$ cat src/rtl/instruction_fetch.sv
// Instruction fetch stage: owns the program counter, issues word reads to
// instruction memory over a req/ack handshake, and drives the IF/OF pipeline
// register. A stalled return is parked in a one-entry hold buffer, and a
// redirect that arrives while a read is in flight makes the stage wait for
// that read and discard it.
module instruction_fetch #(
    parameter logic [31:0] RESET_PC = 32'h0000_0000,
    parameter int          PC_INC   = 4
) (
    input  logic        clk,
    input  logic        reset,
    output logic        imem_req,
    output logic [31:0] imem_addr,
    input  logic        imem_ack,
    input  logic [31:0] imem_rdata,
    input  logic        stall,
    input  logic        is_branch_taken,
    input  logic [31:0] branch_pc,
    output logic        if_of_valid,
    output logic [31:0] if_of_instruction,
    output logic [31:0] if_of_pc
);

    typedef enum logic [1:0] {
        S_FETCH = 2'b00,
        S_HOLD  = 2'b01,
        S_DROP  = 2'b10
    } state_t;

    localparam logic [31:0] PC_STEP = 32'(PC_INC);

    // Clear the two low address bits so every fetch is word aligned.
    function automatic logic [31:0] align_word(input logic [31:0] addr);
        return addr & ~32'h0000_0003;
    endfunction

    state_t      state_r,       state_s;
    logic [31:0] pc_r,          pc_s;
    logic [31:0] drop_addr_r,   drop_addr_s;
    logic [31:0] hold_instr_r,  hold_instr_s;
    logic [31:0] hold_pc_r,     hold_pc_s;
    logic        valid_r,       valid_s;
    logic [31:0] instr_r,       instr_s;
    logic [31:0] of_pc_r,       of_pc_s;

    logic [31:0] pc_next_seq_s;
    logic [31:0] branch_target_s;

    // Sequential successor (wraps modulo 2^32) and aligned redirect target.
    always_comb begin
        pc_next_seq_s   = pc_r + PC_STEP;
        branch_target_s = align_word(branch_pc);
    end

    // Next-state and register-update decode for the fetch FSM.
    always_comb begin
        state_s      = state_r;
        pc_s         = pc_r;
        drop_addr_s  = drop_addr_r;
        hold_instr_s = hold_instr_r;
        hold_pc_s    = hold_pc_r;
        valid_s      = valid_r;
        instr_s      = instr_r;
        of_pc_s      = of_pc_r;

        case (state_r)
            S_FETCH: begin
                if (is_branch_taken) begin
                    // Redirect wins over everything, including stall.
                    valid_s = 1'b0;
                    pc_s    = branch_target_s;
                    if (!imem_ack) begin
                        // The request at pc is still in flight; wait it out.
                        drop_addr_s = pc_r;
                        state_s     = S_DROP;
                    end else begin
                        // Returned word is wrong-path; just drop it.
                        state_s = S_FETCH;
                    end
                end else if (imem_ack && !stall) begin
                    instr_s = imem_rdata;
                    of_pc_s = pc_r;
                    valid_s = 1'b1;
                    pc_s    = pc_next_seq_s;
                end else if (imem_ack && stall) begin
                    // OF is busy: park the word and stop requesting.
                    hold_instr_s = imem_rdata;
                    hold_pc_s    = pc_r;
                    pc_s         = pc_next_seq_s;
                    state_s      = S_HOLD;
                end else if (!stall) begin
                    valid_s = 1'b0;
                end else begin
                    valid_s = valid_r;
                end
            end

            S_HOLD: begin
                if (is_branch_taken) begin
                    hold_instr_s = 32'h0000_0000;
                    hold_pc_s    = 32'h0000_0000;
                    valid_s      = 1'b0;
                    pc_s         = branch_target_s;
                    state_s      = S_FETCH;
                end else if (!stall) begin
                    instr_s      = hold_instr_r;
                    of_pc_s      = hold_pc_r;
                    valid_s      = 1'b1;
                    hold_instr_s = 32'h0000_0000;
                    hold_pc_s    = 32'h0000_0000;
                    state_s      = S_FETCH;
                end else begin
                    state_s = S_HOLD;
                end
            end

            S_DROP: begin
                valid_s = 1'b0;
                if (is_branch_taken) begin
                    pc_s = branch_target_s;
                end else begin
                    pc_s = pc_r;
                end
                if (imem_ack) begin
                    state_s = S_FETCH;
                end else begin
                    state_s = S_DROP;
                end
            end

            default: begin
                valid_s = 1'b0;
                state_s = S_FETCH;
            end
        endcase
    end

    // State, program counter, hold buffer and IF/OF pipeline register.
    always_ff @(posedge clk or posedge reset) begin
        if (reset) begin
            state_r      <= S_FETCH;
            pc_r         <= RESET_PC;
            drop_addr_r  <= 32'h0000_0000;
            hold_instr_r <= 32'h0000_0000;
            hold_pc_r    <= 32'h0000_0000;
            valid_r      <= 1'b0;
            instr_r      <= 32'h0000_0000;
            of_pc_r      <= 32'h0000_0000;
        end else begin
            state_r      <= state_s;
            pc_r         <= pc_s;
            drop_addr_r  <= drop_addr_s;
            hold_instr_r <= hold_instr_s;
            hold_pc_r    <= hold_pc_s;
            valid_r      <= valid_s;
            instr_r      <= instr_s;
            of_pc_r      <= of_pc_s;
        end
    end

    // Memory request decodes straight from state so a fetch can issue the
    // cycle after reset and the cycle after every accepted return.
    always_comb begin
        imem_req  = (state_r == S_FETCH) || (state_r == S_DROP);
        if (state_r == S_DROP) begin
            imem_addr = drop_addr_r;
        end else begin
            imem_addr = pc_r;
        end
    end

    assign if_of_valid       = valid_r;
    assign if_of_instruction = instr_r;
    assign if_of_pc          = of_pc_r;

endmodule
$ cat config.mk
export PLATFORM = asap7
export DESIGN_NAME = instruction_fetch
export DESIGN_NICKNAME = d
export VERILOG_FILES = /design/src/rtl/instruction_fetch.sv
export SDC_FILE = /design/constraint.sdc
export NUM_CORES = 1
export LEC_CHECK = 0
export BUFFER_PORTS_ARGS = -buffer_cell BUFx2_ASAP7_75t_R
export CELL_PAD_IN_SITES_DETAIL_PLACEMENT = 0
export CELL_PAD_IN_SITES_GLOBAL_PLACEMENT = 1
export CORE_ASPECT_RATIO = 0.7
export CORE_MARGIN = 1.5
export CORE_UTILIZATION = 30
export CORNER = TC
export CTS_CLUSTER_DIAMETER = 50
export DETAILED_ROUTE_END_ITERATION = 7
export HOLD_SLACK_MARGIN = 6.0
export PLACE_DENSITY_LB_ADDON = 0.12
export SKIP_CTS_REPAIR_TIMING = 1
export SYNTH_ARGS = -nofsm -noshare
export SYNTH_HDL_FRONTEND = slang
export SYNTH_SLANG_ARGS = --single-unit
$ cat constraint.sdc
# times in ps, capacitances in fF
create_clock -name clk -period 1775 [get_ports clk]
set_clock_uncertainty 5 [all_clocks]
set_input_delay 355 -clock clk [delete_from_list [all_inputs] [get_ports clk]]
set_output_delay 355 -clock clk [all_outputs]
set_load 2 [all_outputs]
==> impl_table.tex, run 1 <==
\begin{tabular}{lr}
\hline
Metric & Value \\
\hline
\multicolumn{2}{l}{\textbf{Outcome}} \\
\quad Result of the run & finished, final reports clean \\
\multicolumn{2}{l}{\textbf{Detailed routing}} \\
\quad Iteration-0 DRC Markers & between 200 and 250 \\
\quad Routed wire per std cell & 2.65 um \\
\quad Total length of routed wires & 3.81 mm \\
\quad ANT nets after route & 0 \\
\quad First drt pass iteration count & 4 \\
\quad Count of unresolved DRC violations after routing & 0 \\
\quad Via count & 10300 \\
\quad Vias per inst & approximately 7.2 \\
\quad M3 wire len & roughly 1.8 mm \\
\quad DRT M2 WL & about 1.7 mm \\
\quad M4 wire length & $\sim$220 um \\
\multicolumn{2}{l}{\textbf{Job}} \\
\quad \# Max-Cap Violations & 0 \\
\multicolumn{2}{l}{\textbf{Power and ir drop}} \\
\quad Power density normalized to cell area & between 2000 and 2500 nW/um2 \\
\quad Total power draw & between 0.4 and 0.5 mW \\
\quad VDD IR max & 0.978 mV \\
\quad Leakage component of the power & 111 nW \\
\multicolumn{2}{l}{\textbf{Synth}} \\
\quad Compound-gate portion of the synthesized area & $\sim$27\% \\
\quad Area of the mapped netlist & 144 um2 \\
\quad Synth warnings & 1 \\
\quad Simple-Gate Fraction of Synth Area & 14.0\% \\
\quad Number of library cell types mapped by synthesis & 30 \\
\quad Mean Syn Cell Area & roughly 0.15 um2 \\
\quad XOR/XNOR Fraction of Synth Area & 0\% \\
\quad Arithmetic-cell share of the synthesized area counting full adders, half adders and majority gates & 0\% \\
\quad Share of the synthesized area in the top cell type & between 40 and 50\% \\
\quad Largest family of logic cells by synthesized area & compound AO/OA/AOI/OAI gates \\
\quad Cell types occupying the most area after synthesis & DFFASRHQNx1\_ASAP7\_75t\_R 49\%, AOI21x1\_ASAP7\_75t\_R 7.6\%, BUFx2\_ASAP7\_75t\_R 4.3\%, NAND2x1\_ASAP7\_75t\_R 4.2\%, OA211x2\_ASAP7\_75t\_R 4.0\% \\
\quad Post-synthesis register bit count & between 150 and 200 \\
\quad Part of the Yosys area used for sequential elements & 49.1\% \\
\quad Post-synthesis cell type with the largest combined area & DFFASRHQNx1\_ASAP7\_75t\_R \\
\quad Most frequently used flop master after synthesis & DFFASRHQNx1\_ASAP7\_75t\_R \\
\quad Synthesized netlist cell count & a little under 1000 \\
\quad Proportion of register bits with asynchronous set or reset after synthesis & between 90\% and 100\% \\
\multicolumn{2}{l}{\textbf{Placed design}} \\
\quad Total of buffers placed on input and output ports & 160 \\
\quad Placed cell areas & 162 um2 \\
\quad Post-placement cell count & between 1000 and 1500 \\
\quad Last weighted congestion value of the routability-driven placer & about 0.53 \\
\quad Placed wire-length estimate & about 2.5 mm \\
\multicolumn{2}{l}{\textbf{STA}} \\
\quad Upper clock frequency limit & 1.20 GHz \\
\quad Fraction of the cycle the final worst path needs & between 40\% and 50\% \\
\quad Count of endpoints failing setup in the final report & 0 \\
\quad Post-layout minimum cycle time & $\sim$840 ps \\
\quad Setup Total Neg Slack & 0 ps \\
\quad Number of pins with negative max-slew slack in the final report & 0 \\
\quad Worst Tran Pin Value & about 240 ps \\
\quad Final hold viol count & 0 \\
\quad Unrepaired setup endpoints after global routing & no \\
\quad Smallest hold slack & 50.9 ps \\
\quad Worst rel slew slack & between 20\% and 30\% \\
\multicolumn{2}{l}{\textbf{Clock tree}} \\
\quad Clock slew seen by the registers of the worst setup and hold paths & $\sim$15 ps \\
\quad Number of CTS-inserted buffers & 17 \\
\quad Skew-Pair Late Insertion Delay & slightly above 80 ps \\
\quad Clock tree from TritonCTS & built \\
\quad Number of sinks driven by the clock tree & between 150 and 200 \\
\quad Deepest level of the CTS H-tree & 4 \\
\quad Clock tree root driver cell & BUFx8\_ASAP7\_75t\_R \\
\quad Worst-case clock buffer depth & 2 \\
\multicolumn{2}{l}{\textbf{Floorplan}} \\
\quad Cell Rows & 67 \\
\quad Die area & slightly above 600 um2 \\
\quad Number of top-level design ports & about 170 \\
\quad Core box area & approximately 470 um2 \\
\quad Initial standard-cell utilization of the core & a little under a third \\
\quad Y dimension of the die & 21.4 um \\
\quad Chip Width & 29.2 um \\
\multicolumn{2}{l}{\textbf{Critical path}} \\
\quad Required time reported for the critical path endpoint & around 1400 ps \\
\quad Highest fanout seen on the critical path & 25 \\
\quad Startpoint types & flip-flop \\
\quad Critical setup path kind & reg2out \\
\quad Type of element capturing the critical path & output port \\
\quad Arrival time at the worst endpoint & between 400 and 500 ps \\
\quad Flop2flop setup slack & around 1200 ps \\
\multicolumn{2}{l}{\textbf{Final layout}} \\
\quad Final std cells w/o fill & between 1000 and 1500 \\
\quad Most used cells in the layout excluding fill and tap cells & 187 x DFFASRHQNx1\_ASAP7\_75t\_R, 187 x TIEHIx1\_ASAP7\_75t\_R, 161 x BUFx2\_ASAP7\_75t\_R, 118 x INVx1\_ASAP7\_75t\_R, 94 x AOI21x1\_ASAP7\_75t\_R \\
\quad Final Instance Area & approximately 170 um2 \\
\quad Antenna diode instance count & 0 \\
\quad Ratio of cells with drive above 1 in the final layout & $\sim$27\% \\
\quad Post-synthesis to final-layout area growth & 17.4\% \\
\quad Net total in the final layout & roughly 1300 \\
\multicolumn{2}{l}{\textbf{GRT}} \\
\quad Global-route wire length before repair & about 5.7 mm \\
\quad Total congestion overflow & 0 \\
\quad Tot GR Track Use & under 10\% \\
\quad Maximum number of pins on one net before global-route repair & 81 \\
\quad Via count of the first global-routing pass & 9428 \\
\multicolumn{2}{l}{\textbf{Min path}} \\
\quad Class of the tightest hold or removal check & reg2reg \\
\hline
\end{tabular}
cells in the mapped netlist, types with 3 or more instances:
cell and number:
AND3x1_ASAP7_75t_R 58, BUFx6f_ASAP7_75t_R 6, OR2x2_ASAP7_75t_R 15, OAI22x1_ASAP7_75t_R 38, OAI21x1_ASAP7_75t_R 16, AOI21x1_ASAP7_75t_R 94
OR5x1_ASAP7_75t_R 9, AO21x1_ASAP7_75t_R 53, DFFASRHQNx1_ASAP7_75t_R 187, NOR2x1_ASAP7_75t_R 3, OR3x1_ASAP7_75t_R 21, BUFx2_ASAP7_75t_R 85
OA21x2_ASAP7_75t_R 39, INVx1_ASAP7_75t_R 119, NAND2x1_ASAP7_75t_R 69, OR4x1_ASAP7_75t_R 12, AND2x2_ASAP7_75t_R 34, OA211x2_ASAP7_75t_R 49
AO22x1_ASAP7_75t_R 33, AOI22x1_ASAP7_75t_R 15, BUFx3_ASAP7_75t_R 14
worst paths after layout:
| check | from | to | cells after the start |
|---|---|---|---|
| worst max-delay path | state_r[1] | imem_addr[30] | 5 |
| worst min-delay path | hold_pc_r[8] | hold_pc_r[8] | 1 |
| worst max register to register | state_r[0] | if_of_instruction[4] | 7 |
| worst min register to register | hold_pc_r[8] | hold_pc_r[8] | 1 |
| max in group asynchronous | reset | drop_addr_r[15] | 4 |
| min in group asynchronous | reset | hold_instr_r[0] | 2 |
cell type report:
type	count	area, um2
Tap cell	168	4.90
Multi-Input combinational cell	564	59.8
Inverter	119	5.25
Clock buffer	21	5.96
Fill cell	2402	304
Sequential cell	187	70.9
Timing Repair Buffer	174	12.9
Tie cell	191	8.35
Clock inverter	11	1.41
sequential cells by signal (all words and copies together) (netlist names):
name / count
state_r: 2
if_of_pc: 30
hold_instr_r: 32
hold_pc_r: 30
drop_addr_r: 30
if_of_valid: 1
if_of_instruction: 32
pc_r: 30
critical path, cell delays in order (launching register included):
cell,delay (ps)
DFFASRHQNx1_ASAP7_75t_R,140
INVx1_ASAP7_75t_R,35
NAND2x1_ASAP7_75t_R,87
BUFx3_ASAP7_75t_R,66
AOI21x1_ASAP7_75t_R,23
BUFx2_ASAP7_75t_R,29
stage by stage:
step	utilization, %	setup slack [ps]
final	35.8	938
after global routing	35.8	918
after CTS	35.8	937
after detailed placement	34.2	1027
after global placement	34.2	1026
after floorplan	-	904
cells by family (layout without fill, tap and decap cells):
family / count (synthesis) / in the layout
simple gates: 225 / 225
flops: 187 / 187
compound gates: 339 / 339
buf+inv: 225 / 325
other cells: 2 / 191
per-layer routing:
layer	global-route usage (%)	up-vias	share of wire, %
M1	-	3694	-
M2	17.8	6006	44
M3	14.0	482	47
M4	2.20	135	5.8
M5	2.03	0	3.7
M6	0	0	0
M7	0	-	0
report_power, final:
group / leakage, nW / switching (mW) / internal [mW]
logic: 67.1 / 0.0530 / 0.0459
registers: 33.4 / 0.0265 / 0.146
clock network: 10.5 / 0.0560 / 0.0739
total: 111 / 0.135 / 0.266
Note: power is estimated with default switching activity, not from simulation.
==> inputs of run 2 (changes only) <==
clock period = 860 ps   (was 1775 ps; I/O delays follow)
==> run 2 against run 1 <==
Against the previous run: the run now ends with max-slew violations unresolved; die area is the same; sequential share of layout area about the same; final cell count unchanged; via count about the same; clock-buffer cell count grew 3; flip-flop and latch count unchanged; sequential power is 110% higher; clock power increased by 110%; worst setup slack worse by 770 ps; critical path type unchanged.
==> impl_table.tex, run 2 (synthesis gave the netlist of run 1 again) <==
\begin{tabular}{lr}
\hline
Metric & Value \\
\hline
\multicolumn{2}{l}{\textbf{Outcome}} \\
\quad Result of the run & finished, violations left \\
\quad Violated checks & max-slew violations \\
\multicolumn{2}{l}{\textbf{STA}} \\
\quad Worst Tran Pin Value & 335 ps (+95.9 ps) \\
\quad Final hold viol count & 0 (unchanged) \\
\quad Final setup slack of the worst path & 173 ps (-766 ps) \\
\quad Number of pins with negative max-slew slack in the final report & 26 (+26) \\
\quad Post-layout minimum cycle time & about 690 ps \\
\quad Smallest hold slack & 51.3 ps (+0.416 ps) \\
\quad Count of endpoints failing setup in the final report & 0 (unchanged) \\
\quad Fraction of the cycle the final worst path needs & 79.9\% \\
\quad Upper clock frequency limit & 1.45 GHz \\
\quad Setup Total Neg Slack & 0 ps (unchanged) \\
\quad Unrepaired setup endpoints after global routing & no \\
\quad Worst rel slew slack & -4.81\% (-30 points) \\
\multicolumn{2}{l}{\textbf{Clock tree}} \\
\quad Number of sinks driven by the clock tree & 187 (unchanged) \\
\quad Number of CTS-inserted buffers & 17 (unchanged) \\
\quad Clock slew seen by the registers of the worst setup and hold paths & 14 ps (about the same) \\
\quad Clock tree root driver cell & BUFx8\_ASAP7\_75t\_R \\
\quad Worst-case clock buffer depth & 2 (unchanged) \\
\quad Clock tree from TritonCTS & built \\
\quad Deepest level of the CTS H-tree & 4 (unchanged) \\
\quad Skew-Pair Late Insertion Delay & 82 ps (about the same) \\
\multicolumn{2}{l}{\textbf{Final layout}} \\
\quad Final core utilization & 35.7\% (about the same) \\
\quad Antenna diode instance count & 0 (unchanged) \\
\quad Filler cell count in the final layout & 2411 (+0.37\%) \\
\quad Ratio of cells with drive above 1 in the final layout & 27.4\% (unchanged) \\
\quad Post-synthesis to final-layout area growth & 17.3\% (about the same) \\
\quad Multi-input logic area & 59.8 um2 (unchanged) \\
\quad Most used cells in the layout excluding fill and tap cells & 187 x DFFASRHQNx1\_ASAP7\_75t\_R, 187 x TIEHIx1\_ASAP7\_75t\_R, 162 x BUFx2\_ASAP7\_75t\_R, 118 x INVx1\_ASAP7\_75t\_R, 94 x AOI21x1\_ASAP7\_75t\_R \\
\quad Sequential cell area in the final layout & 70.9 um2 (unchanged) \\
\quad Net total in the final layout & 1323 (unchanged) \\
\multicolumn{2}{l}{\textbf{Detailed routing}} \\
\quad Iteration-0 DRC Markers & 186 (-19\%) \\
\quad Total length of routed wires & 3.76 mm (-1.2\%) \\
\quad ANT nets after route & 0 (unchanged) \\
\quad Count of unresolved DRC violations after routing & 0 (unchanged) \\
\quad Routed wire per std cell & 2.62 um (-1.2\%) \\
\quad Vias per inst & 7.18 (about the same) \\
\quad Via count & 10300 (-0.097\%) \\
\quad First drt pass iteration count & 4 (unchanged) \\
\multicolumn{2}{l}{\textbf{Critical path}} \\
\quad Crit Reg-Reg Endpoint & hold\_instr\_r[5] \\
\quad CP peak stage delay & 139 ps (-2 ps) \\
\quad Critical setup path kind & reg2out \\
\quad Critical path buffers and inverters & 3 (unchanged) \\
\quad Worst Reg2Reg Path Length in Cells & 6 (-1) \\
\quad Crit path cell chain & INVx1 -> NAND2x1 -> BUFx3 -> AOI21x1 -> BUFx2 \\
\quad Arrival time at the worst endpoint & 510 ps (+34 ps) \\
\quad Reg2Reg Launch Point & state\_r[1] \\
\quad Highest fanout seen on the critical path & 30 (+20\%) \\
\quad Type of element capturing the critical path & output port \\
\quad Required time reported for the critical path endpoint & 683 ps (-732 ps) \\
\quad Crit path max-delay cell type & DFFASRHQNx1\_ASAP7\_75t\_R \\
\quad Delay-heaviest family, CP & buffers and inverters \\
\quad Startpoint types & flip-flop \\
\quad Flop2flop setup slack & 299 ps (-868 ps) \\
\multicolumn{2}{l}{\textbf{Min path}} \\
\quad Worst Hold Depth & 1 (unchanged) \\
\quad Origin of the worst min-delay path & hold\_pc\_r[23] \\
\quad Worst Hold Endpoint & hold\_pc\_r[23] \\
\quad Class of the tightest hold or removal check & reg2reg \\
\multicolumn{2}{l}{\textbf{GRT}} \\
\quad Total congestion overflow & 0 (unchanged) \\
\quad Global-route wire length before repair & 5.67 mm (-0.75\%) \\
\quad Via count of the first global-routing pass & 9260 (-1.8\%) \\
\quad Tot GR Track Use & 7.28\% (-0.082 points) \\
\quad Maximum number of pins on one net before global-route repair & 110 (+36\%) \\
\multicolumn{2}{l}{\textbf{Job}} \\
\quad \# Max-Cap Violations & 0 (unchanged) \\
\multicolumn{2}{l}{\textbf{Power and ir drop}} \\
\quad Total power draw & 0.831 mW (+110\%) \\
\quad Power density normalized to cell area & 4910 nW/um2 (+110\%) \\
\quad VDD IR max & 1.88 mV (+93\%) \\
\quad Leakage component of the power & 112 nW (+0.53\%) \\
\multicolumn{2}{l}{\textbf{Floorplan}} \\
\quad Initial standard-cell utilization of the core & 30.5\% (unchanged) \\
\quad Die area & 624 um2 (unchanged) \\
\quad Y dimension of the die & 21.4 um (unchanged) \\
\quad Chip Width & 29.2 um (unchanged) \\
\quad Cell Rows & 67 (unchanged) \\
\quad Core box area & 474 um2 (unchanged) \\
\quad Number of top-level design ports & 167 (unchanged) \\
\multicolumn{2}{l}{\textbf{Placed design}} \\
\quad Placed wire-length estimate & 2.48 mm (-1.3\%) \\
\quad Pre-CTS WS & 256 ps (-770 ps) \\
\quad Total of buffers placed on input and output ports & 160 (unchanged) \\
\quad Last weighted congestion value of the routability-driven placer & 0.532 (+0.26\%) \\
\hline
\end{tabular}
## run 2: where the power goes
group	internal, mW	leakage, nW	switching (mW)
logic	0.0950	67.5	0.109
registers	0.302	33.4	0.0548
clock network	0.160	10.7	0.110
## run 2: metrics by stage
step                      cells  cell area, um2
after floorplan            1167             153
after global placement     1403             162
after detailed placement   1403             162
after CTS                  1435             169
after global routing       1435             169
final                      1435             169
## run 2: worst max-delay path by stage
stage,from,slack [ps],depth (start not counted),endpoint
2_1_floorplan,reset,172,1,drop_addr_r[10]
3_3_place_gp,state_r[1],257,5,imem_addr[26]
3_5_place_dp,state_r[1],256,5,imem_addr[26]
4_1_cts,state_r[1],168,5,imem_addr[26]
5_1_grt,state_r[1],150,5,imem_addr[28]
6_report,state_r[1],173,5,imem_addr[29]
## run 2: layout make-up
type                    instances  area share, %
well taps                     168           2.89
flip-flops and latches        187           41.9
clock buffers                  24           3.79
clock inverters                 8          0.396
inverters                     119           3.10
repair buffers                174           7.75
tie cells                     191           4.93
multi-input cells             564           35.3
## run 2: routing by layer
metal / global-route usage, % / wire length [um]
M7: 0 / 0
M6: 0 / 0
M5: 1.68 / 122
M4: 2.46 / 222
M3: 13.5 / 1740
M2: 18.1 / 1680
## run 2: worst reg2reg max path: stages (launching register included)
cell and delay [ps]:
DFFASRHQNx1_ASAP7_75t_R 139, INVx1_ASAP7_75t_R 115, OR3x1_ASAP7_75t_R 58, OR3x1_ASAP7_75t_R 37, BUFx3_ASAP7_75t_R 63, OA21x2_ASAP7_75t_R 79
AO22x1_ASAP7_75t_R 57
==> inputs of run 3 (changes only) <==
clock period = 690 ps   (was 860 ps; I/O delays follow)
==> run 3 against run 2 <==
Against the previous run: register-to-register slack lost 42 ps; the run now ends clean; via count about the same; clock-buffer cell count is 3 higher; highest routed layer unchanged; flip-flop and latch count is the same; hold slack gained 0.23 ps.
==> impl_table.tex, run 3 (synthesis gave the netlist of run 1 again) <==
\begin{tabular}{lr}
\hline
Metric & Value \\
\hline
\multicolumn{2}{l}{\textbf{Floorplan}} \\
\quad Cell Rows & 67 (unchanged) \\
\quad Die area & 624 um2 (unchanged) \\
\quad Y dimension of the die & 21.4 um (unchanged) \\
\quad Chip Width & 29.2 um (unchanged) \\
\quad Core box area & 474 um2 (unchanged) \\
\quad Initial standard-cell utilization of the core & 30.5\% (unchanged) \\
\quad Number of top-level design ports & 167 (unchanged) \\
\multicolumn{2}{l}{\textbf{Placed design}} \\
\quad Last weighted congestion value of the routability-driven placer & 0.537 (+1.0\%) \\
\quad Placed wire-length estimate & 2.52 mm (+1.4\%) \\
\quad Total of buffers placed on input and output ports & 160 (unchanged) \\
\quad Post-placement cell count & 1405 (+0.14\%) \\
\multicolumn{2}{l}{\textbf{Detailed routing}} \\
\quad Total length of routed wires & 3.79 mm (+0.74\%) \\
\quad First drt pass iteration count & 4 (unchanged) \\
\quad Iteration-0 DRC Markers & 204 (+9.7\%) \\
\quad Vias per inst & 7.18 (about the same) \\
\quad Top Metal Used & M5 \\
\quad Via count & 10300 (+0.019\%) \\
\quad Count of unresolved DRC violations after routing & 0 (unchanged) \\
\quad DRT M2 WL & 1.68 mm (+0.24\%) \\
\quad M4 wire length & 219 um (-1.4\%) \\
\quad M3 wire len & 1.77 mm (+1.9\%) \\
\quad Routed wire per std cell & 2.64 um (+0.67\%) \\
\quad ANT nets after route & 0 (unchanged) \\
\multicolumn{2}{l}{\textbf{Final layout}} \\
\quad Net total in the final layout & 1325 (+0.15\%) \\
\quad Most used cells in the layout excluding fill and tap cells & 187 x DFFASRHQNx1\_ASAP7\_75t\_R, 187 x TIEHIx1\_ASAP7\_75t\_R, 164 x BUFx2\_ASAP7\_75t\_R, 118 x INVx1\_ASAP7\_75t\_R, 94 x AOI21x1\_ASAP7\_75t\_R \\
\quad Sequential cell area in the final layout & 70.9 um2 (unchanged) \\
\quad Final core utilization & 35.8\% (about the same) \\
\quad Filler cell count in the final layout & 2406 (-0.21\%) \\
\quad Ratio of cells with drive above 1 in the final layout & 27.4\% (+0.057 points) \\
\quad Post-synthesis to final-layout area growth & 17.4\% (about the same) \\
\quad Multi-input logic area & 59.8 um2 (unchanged) \\
\quad Antenna diode instance count & 0 (unchanged) \\
\quad Final std cells w/o fill & 1436 (+0.070\%) \\
\multicolumn{2}{l}{\textbf{STA}} \\
\quad Smallest hold slack & 51.6 ps (+0.235 ps) \\
\quad Post-layout minimum cycle time & 536 ps \\
\quad Number of pins with negative max-slew slack in the final report & 0 (-100\%) \\
\quad Fraction of the cycle the final worst path needs & $\sim$78\% \\
\quad Count of endpoints failing setup in the final report & 0 (unchanged) \\
\quad Unrepaired setup endpoints after global routing & no \\
\quad Upper clock frequency limit & roughly 1.9 GHz \\
\quad Worst rel slew slack & 27.7\% (+33 points) \\
\quad Setup Total Neg Slack & 0 ps (unchanged) \\
\quad Final hold viol count & 0 (unchanged) \\
\quad Worst Tran Pin Value & 231 ps (-104 ps) \\
\multicolumn{2}{l}{\textbf{Clock tree}} \\
\quad Deepest level of the CTS H-tree & 4 (unchanged) \\
\quad Clock slew seen by the registers of the worst setup and hold paths & 15 ps (about the same) \\
\quad Clock tree from TritonCTS & built \\
\quad Skew-Pair Late Insertion Delay & 82 ps (about the same) \\
\quad Worst-case clock buffer depth & 2 (unchanged) \\
\quad Number of CTS-inserted buffers & 17 (unchanged) \\
\quad Number of sinks driven by the clock tree & 187 (unchanged) \\
\quad Clock tree root driver cell & BUFx8\_ASAP7\_75t\_R \\
\multicolumn{2}{l}{\textbf{Critical path}} \\
\quad Type of element capturing the critical path & output port \\
\quad Most numerous cell on the critical path & BUFx3\_ASAP7\_75t\_R \\
\quad Delay-heaviest family, CP & buffers and inverters \\
\quad Flop2flop setup slack & 257 ps (-42 ps) \\
\quad Highest fanout seen on the critical path & 37 (+23\%) \\
\quad Reg2Reg Launch Point & state\_r[0] \\
\quad Arrival time at the worst endpoint & 393 ps (-117 ps) \\
\quad Crit path max-delay cell type & BUFx3\_ASAP7\_75t\_R \\
\quad Startpoint types & flip-flop \\
\quad Crit path cell chain & BUFx3 -> NAND2x1 -> BUFx3 -> AOI21x1 -> BUFx2 \\
\quad Critical setup path kind & reg2out \\
\quad Worst Reg2Reg Path Length in Cells & 7 (+1) \\
\quad CP peak stage delay & 62 ps (-77 ps) \\
\quad Crit Reg-Reg Endpoint & pc\_r[28] \\
\quad Critical path buffers and inverters & 3 (unchanged) \\
\quad Required time reported for the critical path endpoint & 547 ps (-136 ps) \\
\multicolumn{2}{l}{\textbf{Power and ir drop}} \\
\quad Power density normalized to cell area & 6110 nW/um2 (+25\%) \\
\quad Leakage component of the power & 112 nW (+0.23\%) \\
\quad Total power draw & 1.04 mW (+25\%) \\
\quad VDD IR max & 2.38 mV (+27\%) \\
\multicolumn{2}{l}{\textbf{GRT}} \\
\quad Via count of the first global-routing pass & 9474 (+2.3\%) \\
\quad Tot GR Track Use & 7.30\% (+0.023 points) \\
\quad Maximum number of pins on one net before global-route repair & 109 (-0.91\%) \\
\quad Total congestion overflow & 0 (unchanged) \\
\quad Global-route wire length before repair & 5.66 mm (-0.23\%) \\
\multicolumn{2}{l}{\textbf{Min path}} \\
\quad Class of the tightest hold or removal check & reg2reg \\
\quad Origin of the worst min-delay path & drop\_addr\_r[27] \\
\quad Worst Hold Depth & 1 (unchanged) \\
\quad Worst Hold Endpoint & drop\_addr\_r[27] \\
\multicolumn{2}{l}{\textbf{Job}} \\
\quad \# Max-Cap Violations & 0 (unchanged) \\
\multicolumn{2}{l}{\textbf{Outcome}} \\
\quad Result of the run & finished, final reports clean \\
\hline
\end{tabular}
[run 3: layer usage]
metal | vias up | global-route usage, %
M4 | 125 | 2.45
M6 | 0 | 0
M5 | 0 | 1.64
M1 | 3697 | -
M3 | 434 | 13.9
M2 | 6053 | 17.7
M7 | - | 0
[run 3: layout make-up]
type,instances,area share (%)
Sequential cell,187,41.8
Clock inverter,4,0.189
Inverter,119,3.10
Multi-Input combinational cell,564,35.3
Timing Repair Buffer,176,7.84
Tie cell,191,4.93
Clock buffer,27,3.97
Tap cell,168,2.89
[run 3: through the flow]
stage	worst slack (ps)	cell area [um2]
finish	154	170
global route	135	170
CTS	157	170
detailed placement	237	162
global placement	236	162
floorplan	35.7	153
[run 3: worst max path at each step]
stage,to,start,cells after the start,slack [ps]
final,imem_addr[28],state_r[0],5,154
after global routing,imem_addr[28],state_r[0],5,135
after CTS,imem_addr[28],state_r[0],5,157
after detailed placement,if_of_pc[20],imem_ack,7,237
after global placement,if_of_pc[20],imem_ack,7,236
after floorplan,drop_addr_r[10],reset,1,36
[run 3: where the power goes]
part	internal (mW)	switching (mW)
Clock	0.204	0.132
Sequential	0.376	0.0668
Combinational	0.119	0.138
